--- src/rtl/booth_pkg.sv ---
// Shared types for the radix-4 Booth multiplier: FSM states, the recoded
// digit flags, and the iteration-count helper.
package booth_pkg;

  typedef enum logic [1:0] {
    ST_IDLE,
    ST_CALC,
    ST_DONE
  } state_t;

  // Radix-4 Booth digit in {0, +-1, +-2}: magnitude 2 when two=1, sign from neg.
  typedef struct packed {
    logic zero;
    logic neg;
    logic two;
  } booth_digit_t;

  function automatic int calc_iters(input int width);
    return width / 2 + 1;
  endfunction

endpackage

--- src/rtl/booth_r4_enc.sv ---
// Combinational radix-4 Booth recoder: {b[i+1], b[i], b[i-1]} -> digit flags.
module booth_r4_enc
  import booth_pkg::*;
(
  input  logic [2:0]   triplet,
  output booth_digit_t digit
);

  always_comb begin
    digit      = '0;
    digit.zero = (triplet == 3'b000) || (triplet == 3'b111);
    digit.neg  = triplet[2] && !digit.zero;
    digit.two  = (triplet == 3'b011) || (triplet == 3'b100);
  end

endmodule

--- src/rtl/booth_mult_r4.sv ---
// Sequential radix-4 Booth multiplier with valid/ready on both sides; one
// Booth step per cycle, result held in DONE until the consumer accepts it.
module booth_mult_r4
  import booth_pkg::*;
#(
  parameter int WIDTH = 8
) (
  input  logic                 clk,
  input  logic                 rst,
  input  logic                 in_valid,
  output logic                 in_ready,
  input  logic                 tc,
  input  logic [WIDTH-1:0]     A,
  input  logic [WIDTH-1:0]     B,
  output logic                 out_valid,
  input  logic                 out_ready,
  output logic [2*WIDTH-1:0]   M,
  output logic                 busy
);

  localparam int E  = WIDTH + 2;
  localparam int HW = E + 2;
  localparam int N  = calc_iters(WIDTH);
  localparam int CW = $clog2(N + 1);

  state_t          state_q, state_d;
  logic [CW-1:0]   cnt_q, cnt_d;
  logic [WIDTH-1:0] a_q, a_d;
  logic            tc_q, tc_d;
  logic [HW-1:0]   hi_q, hi_d;
  logic [E-1:0]    lo_q, lo_d;
  logic            prev_q, prev_d;
  logic            in_ready_q, in_ready_d;
  logic            out_valid_q, out_valid_d;
  logic            busy_q, busy_d;

  booth_digit_t    digit;
  logic [HW-1:0]   a_ext, pp_mag, pp, sum;
  logic signed [HW+E-1:0] shift_all;

  booth_r4_enc u_enc (
    .triplet ({lo_q[1], lo_q[0], prev_q}),
    .digit   (digit)
  );

  // The latched tc decides how the multiplicand is widened for the adder.
  assign a_ext  = tc_q ? {{(HW-WIDTH){a_q[WIDTH-1]}}, a_q} : {{(HW-WIDTH){1'b0}}, a_q};
  assign pp_mag = digit.zero ? '0 : (digit.two ? {a_ext[HW-2:0], 1'b0} : a_ext);
  assign pp     = digit.neg ? (~pp_mag + HW'(1)) : pp_mag;
  assign sum    = hi_q + pp;
  assign shift_all = $signed({sum, lo_q}) >>> 2;

  always_comb begin
    state_d = state_q;
    cnt_d   = cnt_q;
    a_d     = a_q;
    tc_d    = tc_q;
    hi_d    = hi_q;
    lo_d    = lo_q;
    prev_d  = prev_q;
    case (state_q)
      ST_IDLE: begin
        if (in_valid) begin
          a_d     = A;
          tc_d    = tc;
          lo_d    = tc ? {{2{B[WIDTH-1]}}, B} : {2'b00, B};
          hi_d    = '0;
          prev_d  = 1'b0;
          cnt_d   = '0;
          state_d = ST_CALC;
        end
      end
      ST_CALC: begin
        hi_d   = shift_all[HW+E-1:E];
        lo_d   = shift_all[E-1:0];
        prev_d = lo_q[1];
        cnt_d  = cnt_q + CW'(1);
        if (cnt_q == CW'(N - 1)) begin
          state_d = ST_DONE;
        end
      end
      ST_DONE: begin
        if (out_ready) begin
          state_d = ST_IDLE;
        end
      end
      default: state_d = ST_IDLE;
    endcase
    // Handshake outputs are decoded from the next state and registered.
    in_ready_d  = (state_d == ST_IDLE);
    out_valid_d = (state_d == ST_DONE);
    busy_d      = (state_d != ST_IDLE);
  end

  always_ff @(posedge clk) begin
    if (rst) begin
      state_q     <= ST_IDLE;
      cnt_q       <= '0;
      a_q         <= '0;
      tc_q        <= 1'b0;
      hi_q        <= '0;
      lo_q        <= '0;
      prev_q      <= 1'b0;
      in_ready_q  <= 1'b0;
      out_valid_q <= 1'b0;
      busy_q      <= 1'b0;
    end else begin
      state_q     <= state_d;
      cnt_q       <= cnt_d;
      a_q         <= a_d;
      tc_q        <= tc_d;
      hi_q        <= hi_d;
      lo_q        <= lo_d;
      prev_q      <= prev_d;
      in_ready_q  <= in_ready_d;
      out_valid_q <= out_valid_d;
      busy_q      <= busy_d;
    end
  end

  assign in_ready  = in_ready_q;
  assign out_valid = out_valid_q;
  assign busy      = busy_q;
  // After N double-shifts the product is right-aligned across hi:lo.
  assign M         = {hi_q[WIDTH-3:0], lo_q};

endmodule
--- config.mk ---
export PLATFORM = asap7
export DESIGN_NAME = booth_mult_r4
export DESIGN_NICKNAME = d
export VERILOG_FILES = /design/src/rtl/booth_pkg.sv /design/src/rtl/booth_r4_enc.sv /design/src/rtl/booth_mult_r4.sv
export SDC_FILE = /design/constraint.sdc
export NUM_CORES = 1
export LEC_CHECK = 0
export BUFFER_PORTS_ARGS = -buffer_cell BUFx2_ASAP7_75t_R
export CORE_MARGIN = 2
export CORE_UTILIZATION = 59
export CORNER = BC
export DETAILED_ROUTE_END_ITERATION = 10
export PLACE_DENSITY_LB_ADDON = 0.3
export RECOVER_POWER = 100
export SLEW_MARGIN = 20
export SYNTH_ARGS = -nofsm -noshare
export SYNTH_HDL_FRONTEND = slang
export SYNTH_SLANG_ARGS = --single-unit
--- constraint.sdc ---
# times in ps, capacitances in fF
create_clock -name clk -period 400 [get_ports clk]
set_clock_uncertainty 15 [all_clocks]
set_input_delay 20 -clock clk [delete_from_list [all_inputs] [get_ports clk]]
set_output_delay 20 -clock clk [all_outputs]
set_load 5 [all_outputs]
==> results of run 1 <==
[cells by family after synthesis]
| kind of cell | Yosys count | synth area share, % |
|---|---|---|
| xor+xnor | 18 | 7.23 |
| fa+ha+maj | 10 | 3.65 |
| simple gates | 96 | 22.0 |
| compound gates | 105 | 31.3 |
| buf+inv | 62 | 9.56 |
| flops | 36 | 26.3 |
[area by class of cell]
cell class	instances	share of cell area, %
multi-input cells	229	55.5
flip-flops and latches	36	22.8
repair buffers	73	11.6
well taps	58	3.67
inverters	37	3.54
clock buffers	7	2.24
clock inverters	1	0.696
[final timing paths]
check	to	cells after the start
min reg2reg	lo_q[4]$_SDFFE_PP0P_	1
max	hi_q[7]$_SDFFE_PP0P_	14
min	cnt_q[2]$_SDFFE_PP0P_	3
max reg2reg	hi_q[7]$_SDFFE_PP0P_	14
[layer usage]
metal	share of wire, %	routed length (um)	vias up
M4	9.5	82	43
M6	0	0	0
M3	51	444	201
M5	5.0	43	0
M2	34	296	1705
M7	0	0	-
M1	-	-	1240
[where the power goes]
group,internal (W),switching (W)
combinational,0.0000903,0.0000855
clock,0.0000698,0.0000546
sequential,0.000151,0.0000163
[tightest hold or removal path, delay by kind of cell]
kind	cells	cell delay (ps)
buffers and inverters	2	36
AO/OA/AOI/OAI	1	10
[sequential cells by signal, indices dropped and copies added (netlist names)]
register	flops
prev_q	1
tc_q	1
busy	1
in_ready	1
cnt_q	3
a_q	8
lo_q	10
hi_q	9
state_q	2
[synthesized netlist by cell type]
cell type	n	area [um2]
BUFx3	1	0.0875
DFFHQNx1	36	10.5
NOR2x2	1	0.146
AO22x1	2	0.262
OAI21x1	7	0.816
NAND3x1	2	0.321
AOI221x1	1	0.204
FAx1	2	0.408
XOR2x2	2	0.321
AND3x1	9	0.787
AO221x2	2	0.321
AOI21x1	9	1.05
AO221x1	1	0.146
OA211x2	26	3.03
OR3x1	15	1.31
BUFx6f	2	0.292
INVx1	35	1.53
MAJx2	8	1.05
BUFx2	21	1.53
NAND2x2	2	0.292
OA21x2	14	1.43
OA33x2	1	0.146
AO21x1	19	1.66
AOI211x1	8	1.40
OR5x1	1	0.117
OR4x1	2	0.204
OAI22x1	4	0.583
AO32x1	8	0.933
AOI22x1	1	0.146
OR2x2	14	1.22
OA22x2	1	0.146
NOR2x1	14	1.22
XNOR2x2	16	2.57
INVx2	2	0.117
BUFx12f	1	0.262
AO31x2	1	0.233
AND2x2	13	1.14
NAND2x1	23	2.01
[per-stage QoR]
| step | hold WS [ps] | total power (W) |
|---|---|---|
| 2_1_floorplan | 9.13 | 0.000321 |
| 3_3_place_gp | 26.1 | 0.000338 |
| 3_5_place_dp | 26.6 | 0.000340 |
| 4_1_cts | 0.214 | 0.000467 |
| 5_1_grt | 0.622 | 0.000479 |
| 6_report | 2.79 | 0.000467 |
[timing repair]
action	CTS	global route
setup buffers	0	0
gates resized for setup	0	0
hold buffers	31	0
endpoints found under the hold margin	22	0
==> flow_metrics.tcl, run 1 <==
set metrics [dict create \
    path_delay_family "compound AO/OA/AOI/OAI gates" \
    rrSetupSlack_ps 29 \
    startpoint "prev_q$_SDFFE_PP0P_" \
    busiest_layer "M3" \
    r2r-start "prev_q$_SDFFE_PP0P_" \
    grt_pass1_wl_mm 1.37 \
    drt-initial-drc-count 87 \
    drv_slew 0 \
    grt_use_m4_pct 1.65 \
    crit_type "reg -> reg" \
    area_growth_syn_to_layout_pct 15.4 \
    synth_nets 350 \
    crit_top_cell "OA21x2" \
    core_area_um2 63.8 \
    grt_pass1_vias 2947 \
    start_kind "flip-flop" \
    yosys.cell_types.count 38 \
    fmax_ghz 2.70 \
    slew_headroom_pct 65.4 \
    ios 40 \
    gr-usage-m3_pct 14.9 \
    critPathCaptureType "flip-flop" \
    peakVddDrop_v 0.00284 \
    mostFrequentLayoutCell "BUFx2" \
    fin_crit_sh_pct 92.7 \
    fp.dieW_um 12.2 \
    ys_seq_area_share_pct 26.3 \
    ys_ff_latch 36 \
    fin_tns_setup_ps 0 \
    yosysWarnings 1 \
    hp-class "in -> reg" \
    fillers 346 \
    nNetsFinal 405 \
    worst-endpoint-arrival_ps 390 \
    post-place-ws_ps 40.8 \
    cap_viol_max_count 0 \
    multi_input_area_um2 25.6 \
    clock-sinks 36 \
    gp_congestion 0.584 \
    synth_area_um2 39.9 \
    diodes 0 \
    drc 0 \
    max_slew.worst_pin.slew_ps 111 \
    drive_gt1_share_pct 47.5 \
    grt-ovfl-total 0 \
    outcome "complete, no violations" \
    seq_area_um2 10.5 \
    drt-pass1-iter-count 6 \
    path_cells "NOR2x1, NAND2x2, AO21x1, OA21x2, FAx1, INVx1, FAx1, MAJx2, OAI21x1, MAJx2, OA21x2, OA21x2, AO21x1, OA21x2" \
    h-tree-depth 2 \
    p_per_area_nw_per_um2 10100 \
    place_area_um2 42.6 \
    cts_made_buffers 5 \
    worstPathRequired_ps 419 \
    vias 3189 \
    cts_tree "built" \
    rsz0062_at_grt "no" \
    power.leakage_nw 29.3 \
    instances_no_fill 441 \
    dieArea_um2 150 \
    setup-violations-final 0 \
    rows 29 \
    finalWirelength_um 867 \
    place_inst 402 \
    start_util_pct 62.6 \
    hold_start "rst" \
    via_per_inst 7.23 \
    hold_viol_final 0 \
    insertion_delay_ps 42 \
    fin_area_um2 46.1 \
    grtUsagem2_pct 14.5 \
    critical_path.max_fanout 12 \
    slowest_delay_ps 71 \
    synth_area_per_cell_um2 0.122 \
    cp_slowest_cell "DFFHQNx1" \
    netlist_instances 327 \
    critPathBufInv 1 \
    fin_util_pct 72.2 \
    hpwl_um 656 \
    grt_max_degree 21 \
    die_h_um 12.2 \
    period_minus_slack_ps 371 \
    cts-root-buf "BUFx2" \
    ant_nets 0 \
    cts.path.max_buffers 2 \
    grtUsageTotal_pct 6.94 \
    port_buffers 39 \
    final_cell_mix "BUFx2, INVx1, DFFHQNx1" \
    setup_ws_ps 29.1 \
    cts.clk_slew.worst_paths_ps 30 \
    drt-wirelength-per-cell_um 1.97 \
]
No activity file was read; power rests on OpenSTA's default activity.
==> inputs of run 2 (changes only) <==
Settings changed: ABC_AREA set to 1, HOLD_SLACK_MARGIN set to 8.0.
==> flow_metrics.tcl, run 2 <==
set metrics [dict create \
    outcome "complete, no violations" \
    fillers 378 \
    place_inst 468 \
    critPathCaptureType "flip-flop" \
    max_slew.worst_pin.slew_ps 137 \
    yosys.cell_types.count 28 \
    hp-class "in -> reg" \
    yosysTopAreaCell "DFFHQNx1" \
    netlist_instances 381 \
    grt_pass1_vias 3279 \
    busiest_layer "M3" \
    drive_gt1_share_pct 34.8 \
    setup-violations-final 0 \
    synthTopCellsByCount "INVx1, AOI21x1, DFFHQNx1, OAI21x1, NAND2x1" \
    finalWirelength_um 869 \
    ys_seq_area_share_pct 24.3 \
    synth.top_cell.area_share_pct 24.3 \
    gp_congestion 0.576 \
    vias 3402 \
    largest_register "lo_q" \
    hold_viol_final 0 \
    insertion_delay_ps 41 \
    area_growth_syn_to_layout_pct 19.3 \
    cts_tree "built" \
    critical_path.max_fanout 8 \
    crit_type "reg -> reg" \
    mostFrequentLayoutCell "BUFx2" \
    worst-endpoint-arrival_ps 402 \
    period_minus_slack_ps 383 \
    grt_max_degree 30 \
    drt-initial-drc-count 92 \
    yosysWarnings 1 \
    drt-wirelength-per-cell_um 1.66 \
    yosysMostFrequentCell "INVx1" \
    grtUsageTotal_pct 6.86 \
    grt_use_m4_pct 2.70 \
    clock-sinks 36 \
    fin_tns_setup_ps 0 \
    drv_slew 0 \
    diodes 0 \
    ys_ff_latch 36 \
    seqPwrFrac_pct 35.8 \
    fmax_ghz 2.61 \
    grt_pass1_wl_mm 1.48 \
    rows 31 \
    path_cells "NAND2x1, INVx1, OAI21x1, OAI21x1, AOI21x1, NOR2x2, NAND2x2, AOI21x1, INVx2, NAND2x2, INVx2, NAND2x2, NOR2x2, INVx2, NAND2x1, AND2x2, OAI21x1, AOI21x1, BUFx2" \
    synth_area_per_cell_um2 0.113 \
    worstPathRequired_ps 418 \
    start_kind "flip-flop" \
    hpwl_um 680 \
    largest_reg_flops 10 \
    synthFlopType "DFFHQNx1" \
    final_cell_mix "BUFx2, INVx1, AOI21x1" \
    cp_slowest_cell "DFFHQNx2" \
    drc 0 \
    grtUsagem2_pct 13.9 \
    fin_crit_sh_pct 95.9 \
    peakVddDrop_v 0.00217 \
    cts.clk_slew.worst_paths_ps 30 \
    p_per_area_nw_per_um2 8380 \
    core_area_um2 71.0 \
    nNetsFinal 482 \
    synth_area_leaders "DFFHQNx1, AOI21x1, OAI21x1" \
    h-tree-depth 2 \
    instances_no_fill 522 \
    drt-pass1-iter-count 4 \
    swShare_pct 35.6 \
    p_switching_w 0.000154 \
    synth_nets 404 \
    port_buffers 39 \
    critPathBufInv 5 \
    slowest_delay_ps 60 \
    dieArea_um2 158 \
    power.leakage_nw 31.7 \
    cts.path.max_buffers 2 \
    grt-ovfl-total 0 \
    top_regs "lo_q: 10 flops, hi_q: 9 flops, a_q: 8 flops" \
    p_int_w 0.000278 \
    path_delay_family "compound AO/OA/AOI/OAI gates" \
    rsz0062_at_grt "no" \
    gr-usage-m3_pct 14.9 \
    synth_area_um2 43.2 \
    cap_viol_max_count 0 \
    start_util_pct 60.8 \
    ios 40 \
    cts_made_buffers 5 \
    cts-root-buf "BUFx2" \
    via_per_inst 6.52 \
    fp.dieW_um 12.6 \
    die_h_um 12.6 \
    ant_nets 0 \
    power_frac_clock_pct 29.0 \
    ys_async_sr_fraction_pct 0 \
    slew_headroom_pct 57.1 \
    p_comb_share_pct 35.2 \
]
==> run 2: cell types whose count changed after synthesis, sizes merged, moves of 8 or more <==
cell | previous run | this run
OAI21 | 7 | 36
AOI211 | 8 | 0
AO21 | 19 | 27
XNOR2 | 16 | 2
MAJ | 8 | 0
NAND2 | 25 | 39
NOR3 | 0 | 9
INV | 37 | 70
AOI21 | 9 | 47
OA211 | 26 | 11
NOR2 | 15 | 24
OR3 | 15 | 0
OR2 | 14 | 0
==> run 2: area by class of cell <==
type                    instances  area [um2]  area share (%)
multi-input cells             255        27.8            54.1
flip-flops and latches         36        10.5            20.4
repair buffers                 91        6.72            13.1
inverters                      70        3.24            6.29
well taps                      62        1.81            3.51
clock buffers                   7        1.04            2.01
clock inverters                 1       0.321           0.623
==> run 2: cell families after synthesis <==
logic type / Yosys count / synth area share (%)
flip-flops: 36 / 24.3
AO/OA/AOI/OAI: 144 / 36.6
AND/OR/NAND/NOR: 103 / 24.7
adder cells (fa/ha/maj): 2 / 0.946
buffers and inverters: 90 / 11.1
XOR/XNOR: 6 / 2.30
==> run 2: final timing paths <==
kind	startpoint	end	slack [ps]	cells past startpoint
min	B[0]	lo_q[0]$_SDFFE_PP0P_	10	4
max reg2reg	prev_q$_SDFFE_PP0P_	hi_q[4]$_SDFFE_PP0P_	17	19
min reg2reg	lo_q[5]$_SDFFE_PP0P_	lo_q[5]$_SDFFE_PP0P_	40	2
max	prev_q$_SDFFE_PP0P_	hi_q[4]$_SDFFE_PP0P_	17	19
==> run 2: routing by layer <==
layer  up-vias  wire length, um
M1        1391                -
M2        1792              295
M3         187              460
M4          32               87
M5           0               25
M6           0                0
M7           -                0
==> run 2: timing repair <==
action / CTS / global route
resized for setup: 0 / 2
hold buffers: 44 / 0
endpoints found under the setup margin: 0 / 1
endpoints found under the hold margin: 27 / 0
setup buffers: 0 / 2
==> run 2: through the flow <==
stage | power (W) | util, % | instance area (um2) | setup slack (ps) | hold slack, ps
2_1_floorplan | 0.000283 | - | 43.2 | 41.5 | 10.6
3_3_place_gp | 0.000299 | 65.9 | 46.8 | 27.2 | 22.1
3_5_place_dp | 0.000301 | 65.9 | 46.8 | 22.8 | 22.2
4_1_cts | 0.000432 | 72.3 | 51.3 | 7.76 | 8.18
5_1_grt | 0.000444 | 72.6 | 51.5 | 2.38 | 8.34
6_report | 0.000432 | 72.6 | 51.5 | 16.5 | 9.67
==> run 2: power by group through the flow <==
stage | sequential, W | clock [W] | combinational, W
floorplan | 0.000157 | 0 | 0.000126
CTS | 0.000154 | 0.000126 | 0.000152
global placement | 0.000159 | 0 | 0.000140
finish | 0.000154 | 0.000125 | 0.000152
detailed placement | 0.000159 | 0 | 0.000142
global route | 0.000155 | 0.000129 | 0.000159
==> run 2: tightest hold or removal path, delay by kind of cell <==
kind / cells / cell delay, ps
buf+inv: 2 / 23
compound gates: 2 / 36
==> inputs of run 3 (changes only) <==
Settings changed: ABC_AREA 1 to unset.
==> flow_metrics.tcl, run 3 (synthesized netlist as in run 1, its figures left out) <==
set metrics [dict create \
    finalWirelength_um 895 \
    start_kind "flip-flop" \
    cts_tree "built" \
    startpoint "lo_q[0]$_SDFFE_PP0P_" \
    grt_pass1_vias 3076 \
    swShare_pct 33.4 \
    vias 3325 \
    cts.clk_slew.worst_paths_ps 30 \
    fin_area_um2 47.5 \
    cap_viol_max_count 0 \
    grt-ovfl-total 0 \
    grt_max_degree 21 \
    p_switching_w 0.000158 \
    drc 0 \
    dieArea_um2 150 \
    top_regs "lo_q: 10 flops, hi_q: 9 flops, a_q: 8 flops" \
    p_int_w 0.000315 \
    fin_tns_setup_ps 0 \
    cts_resized 0 \
    cts-root-buf "BUFx2" \
    outcome "complete, no violations" \
    drt-initial-drc-count 104 \
    multi_input_area_um2 25.6 \
    die_h_um 12.2 \
    seqPwrFrac_pct 35.3 \
    cts_hold_buffers 50 \
    hpwl_um 656 \
    final_cell_mix "BUFx2, INVx1, DFFHQNx1" \
    via_per_inst 7.23 \
    largest_register "lo_q" \
    drt-m2-wl_um 304 \
    clock-sinks 36 \
    insertion_delay_ps 41 \
    grtUsageTotal_pct 7.19 \
    rrSetupSlack_ps 30 \
    slew_headroom_pct 64.9 \
    h-tree-depth 2 \
    hp-class "in -> reg" \
    drive_gt1_share_pct 50.0 \
    critical_path.max_fanout 12 \
    whs_ps 8.37 \
    period_minus_slack_ps 370 \
    ant_nets 0 \
    rsz0062_at_grt "no" \
    drv_slew 0 \
    power.leakage_nw 30.2 \
    diodes 0 \
    cts.path.max_buffers 2 \
    p_per_area_nw_per_um2 9950 \
    hold_start "rst" \
    peakVddDrop_v 0.00285 \
    nNetsFinal 424 \
    cts_made_buffers 5 \
    p_comb_share_pct 38.3 \
    drt-pass1-iter-count 4 \
    post-place-ws_ps 40.8 \
    fp.dieW_um 12.2 \
    max_slew.worst_pin.slew_ps 112 \
    power_frac_clock_pct 26.3 \
    worst-endpoint-arrival_ps 388 \
    core_area_um2 63.8 \
    worstPathRequired_ps 418 \
    rows 29 \
    drt-wirelength-per-cell_um 1.95 \
    start_util_pct 62.6 \
    crit_type "reg -> reg" \
    cts_setup_buffers 0 \
    fin_util_pct 74.4 \
    gp_congestion 0.584 \
    r2r-start "lo_q[0]$_SDFFE_PP0P_" \
    fmax_ghz 2.70 \
    largest_reg_flops 10 \
    mostFrequentLayoutCell "BUFx2" \
    fillers 339 \
    hold_viol_final 0 \
    ios 40 \
    port_buffers 39 \
    place_area_um2 42.6 \
    setup_ws_ps 29.8 \
    fin_crit_sh_pct 92.5 \
    area_growth_syn_to_layout_pct 18.9 \
    critPathCaptureType "flip-flop" \
    seq_area_um2 10.5 \
    setup-violations-final 0 \
    route.m4.wl_um 85 \
    grt_pass1_wl_mm 1.43 \
    wl_m3_um 463 \
]
[run 3: cell types whose count changed in the layout (fill, tap and decap cells not counted), sizes merged, moves of 14 or more]
cell / previous run / this run
XNOR2: 2 / 16
AOI21: 47 / 9
NAND2: 39 / 25
OR3: 0 / 15
INV: 70 / 37
OA211: 11 / 26
OAI21: 36 / 7
OR2: 0 / 14
[run 3: worst max-delay path, cell delays in order (launching register included)]
cell and delay (ps):
DFFHQNx1 69, NOR2x1 37, NAND2x2 26, AO21x1 16, OA21x2 17, FAx1 13, INVx1 16, FAx1 23
MAJx2 28, OAI21x1 13, MAJx2 22, OA21x2 17, OA21x2 19, AO21x1 13, OA21x2 15
[run 3: final timing paths]
check / to / cells after the start
min reg2reg: lo_q[4]$_SDFFE_PP0P_ / 1
min: hi_q[5]$_SDFFE_PP0P_ / 5
max reg2reg: hi_q[7]$_SDFFE_PP0P_ / 14
max: hi_q[7]$_SDFFE_PP0P_ / 14
[run 3: power by group through the flow]
| stage | Combinational [W] | Sequential [W] | Clock, W |
|---|---|---|---|
| after detailed placement | 0.000168 | 0.000172 | 0 |
| after global placement | 0.000166 | 0.000172 | 0 |
| after global routing | 0.000188 | 0.000168 | 0.000128 |
| after floorplan | 0.000155 | 0.000167 | 0 |
| after CTS | 0.000180 | 0.000167 | 0.000125 |
| final | 0.000181 | 0.000167 | 0.000125 |
[run 3: through the flow]
step	cells	total power, W
floorplan	327	0.000321
global placement	402	0.000338
detailed placement	402	0.000340
CTS	460	0.000472
global route	460	0.000484
finish	460	0.000473
[run 3: area by class of cell]
class,count,share of cell area (%)
clock inverters,1,0.675
clock buffers,7,2.18
inverters,37,3.44
multi-input cells,229,53.8
flip-flops and latches,36,22.1
repair buffers,92,14.2
well taps,58,3.56
[run 3: layer usage]
| metal | part of all wire, % | vias to the layer above | global-route usage (%) |
|---|---|---|---|
| M1 | - | 1278 | - |
| M2 | 34 | 1758 | 14.6 |
| M3 | 52 | 245 | 15.8 |
| M4 | 9.5 | 44 | 1.75 |
| M5 | 4.5 | 0 | 2.32 |
| M6 | 0 | 0 | 0 |
| M7 | 0 | - | 0 |
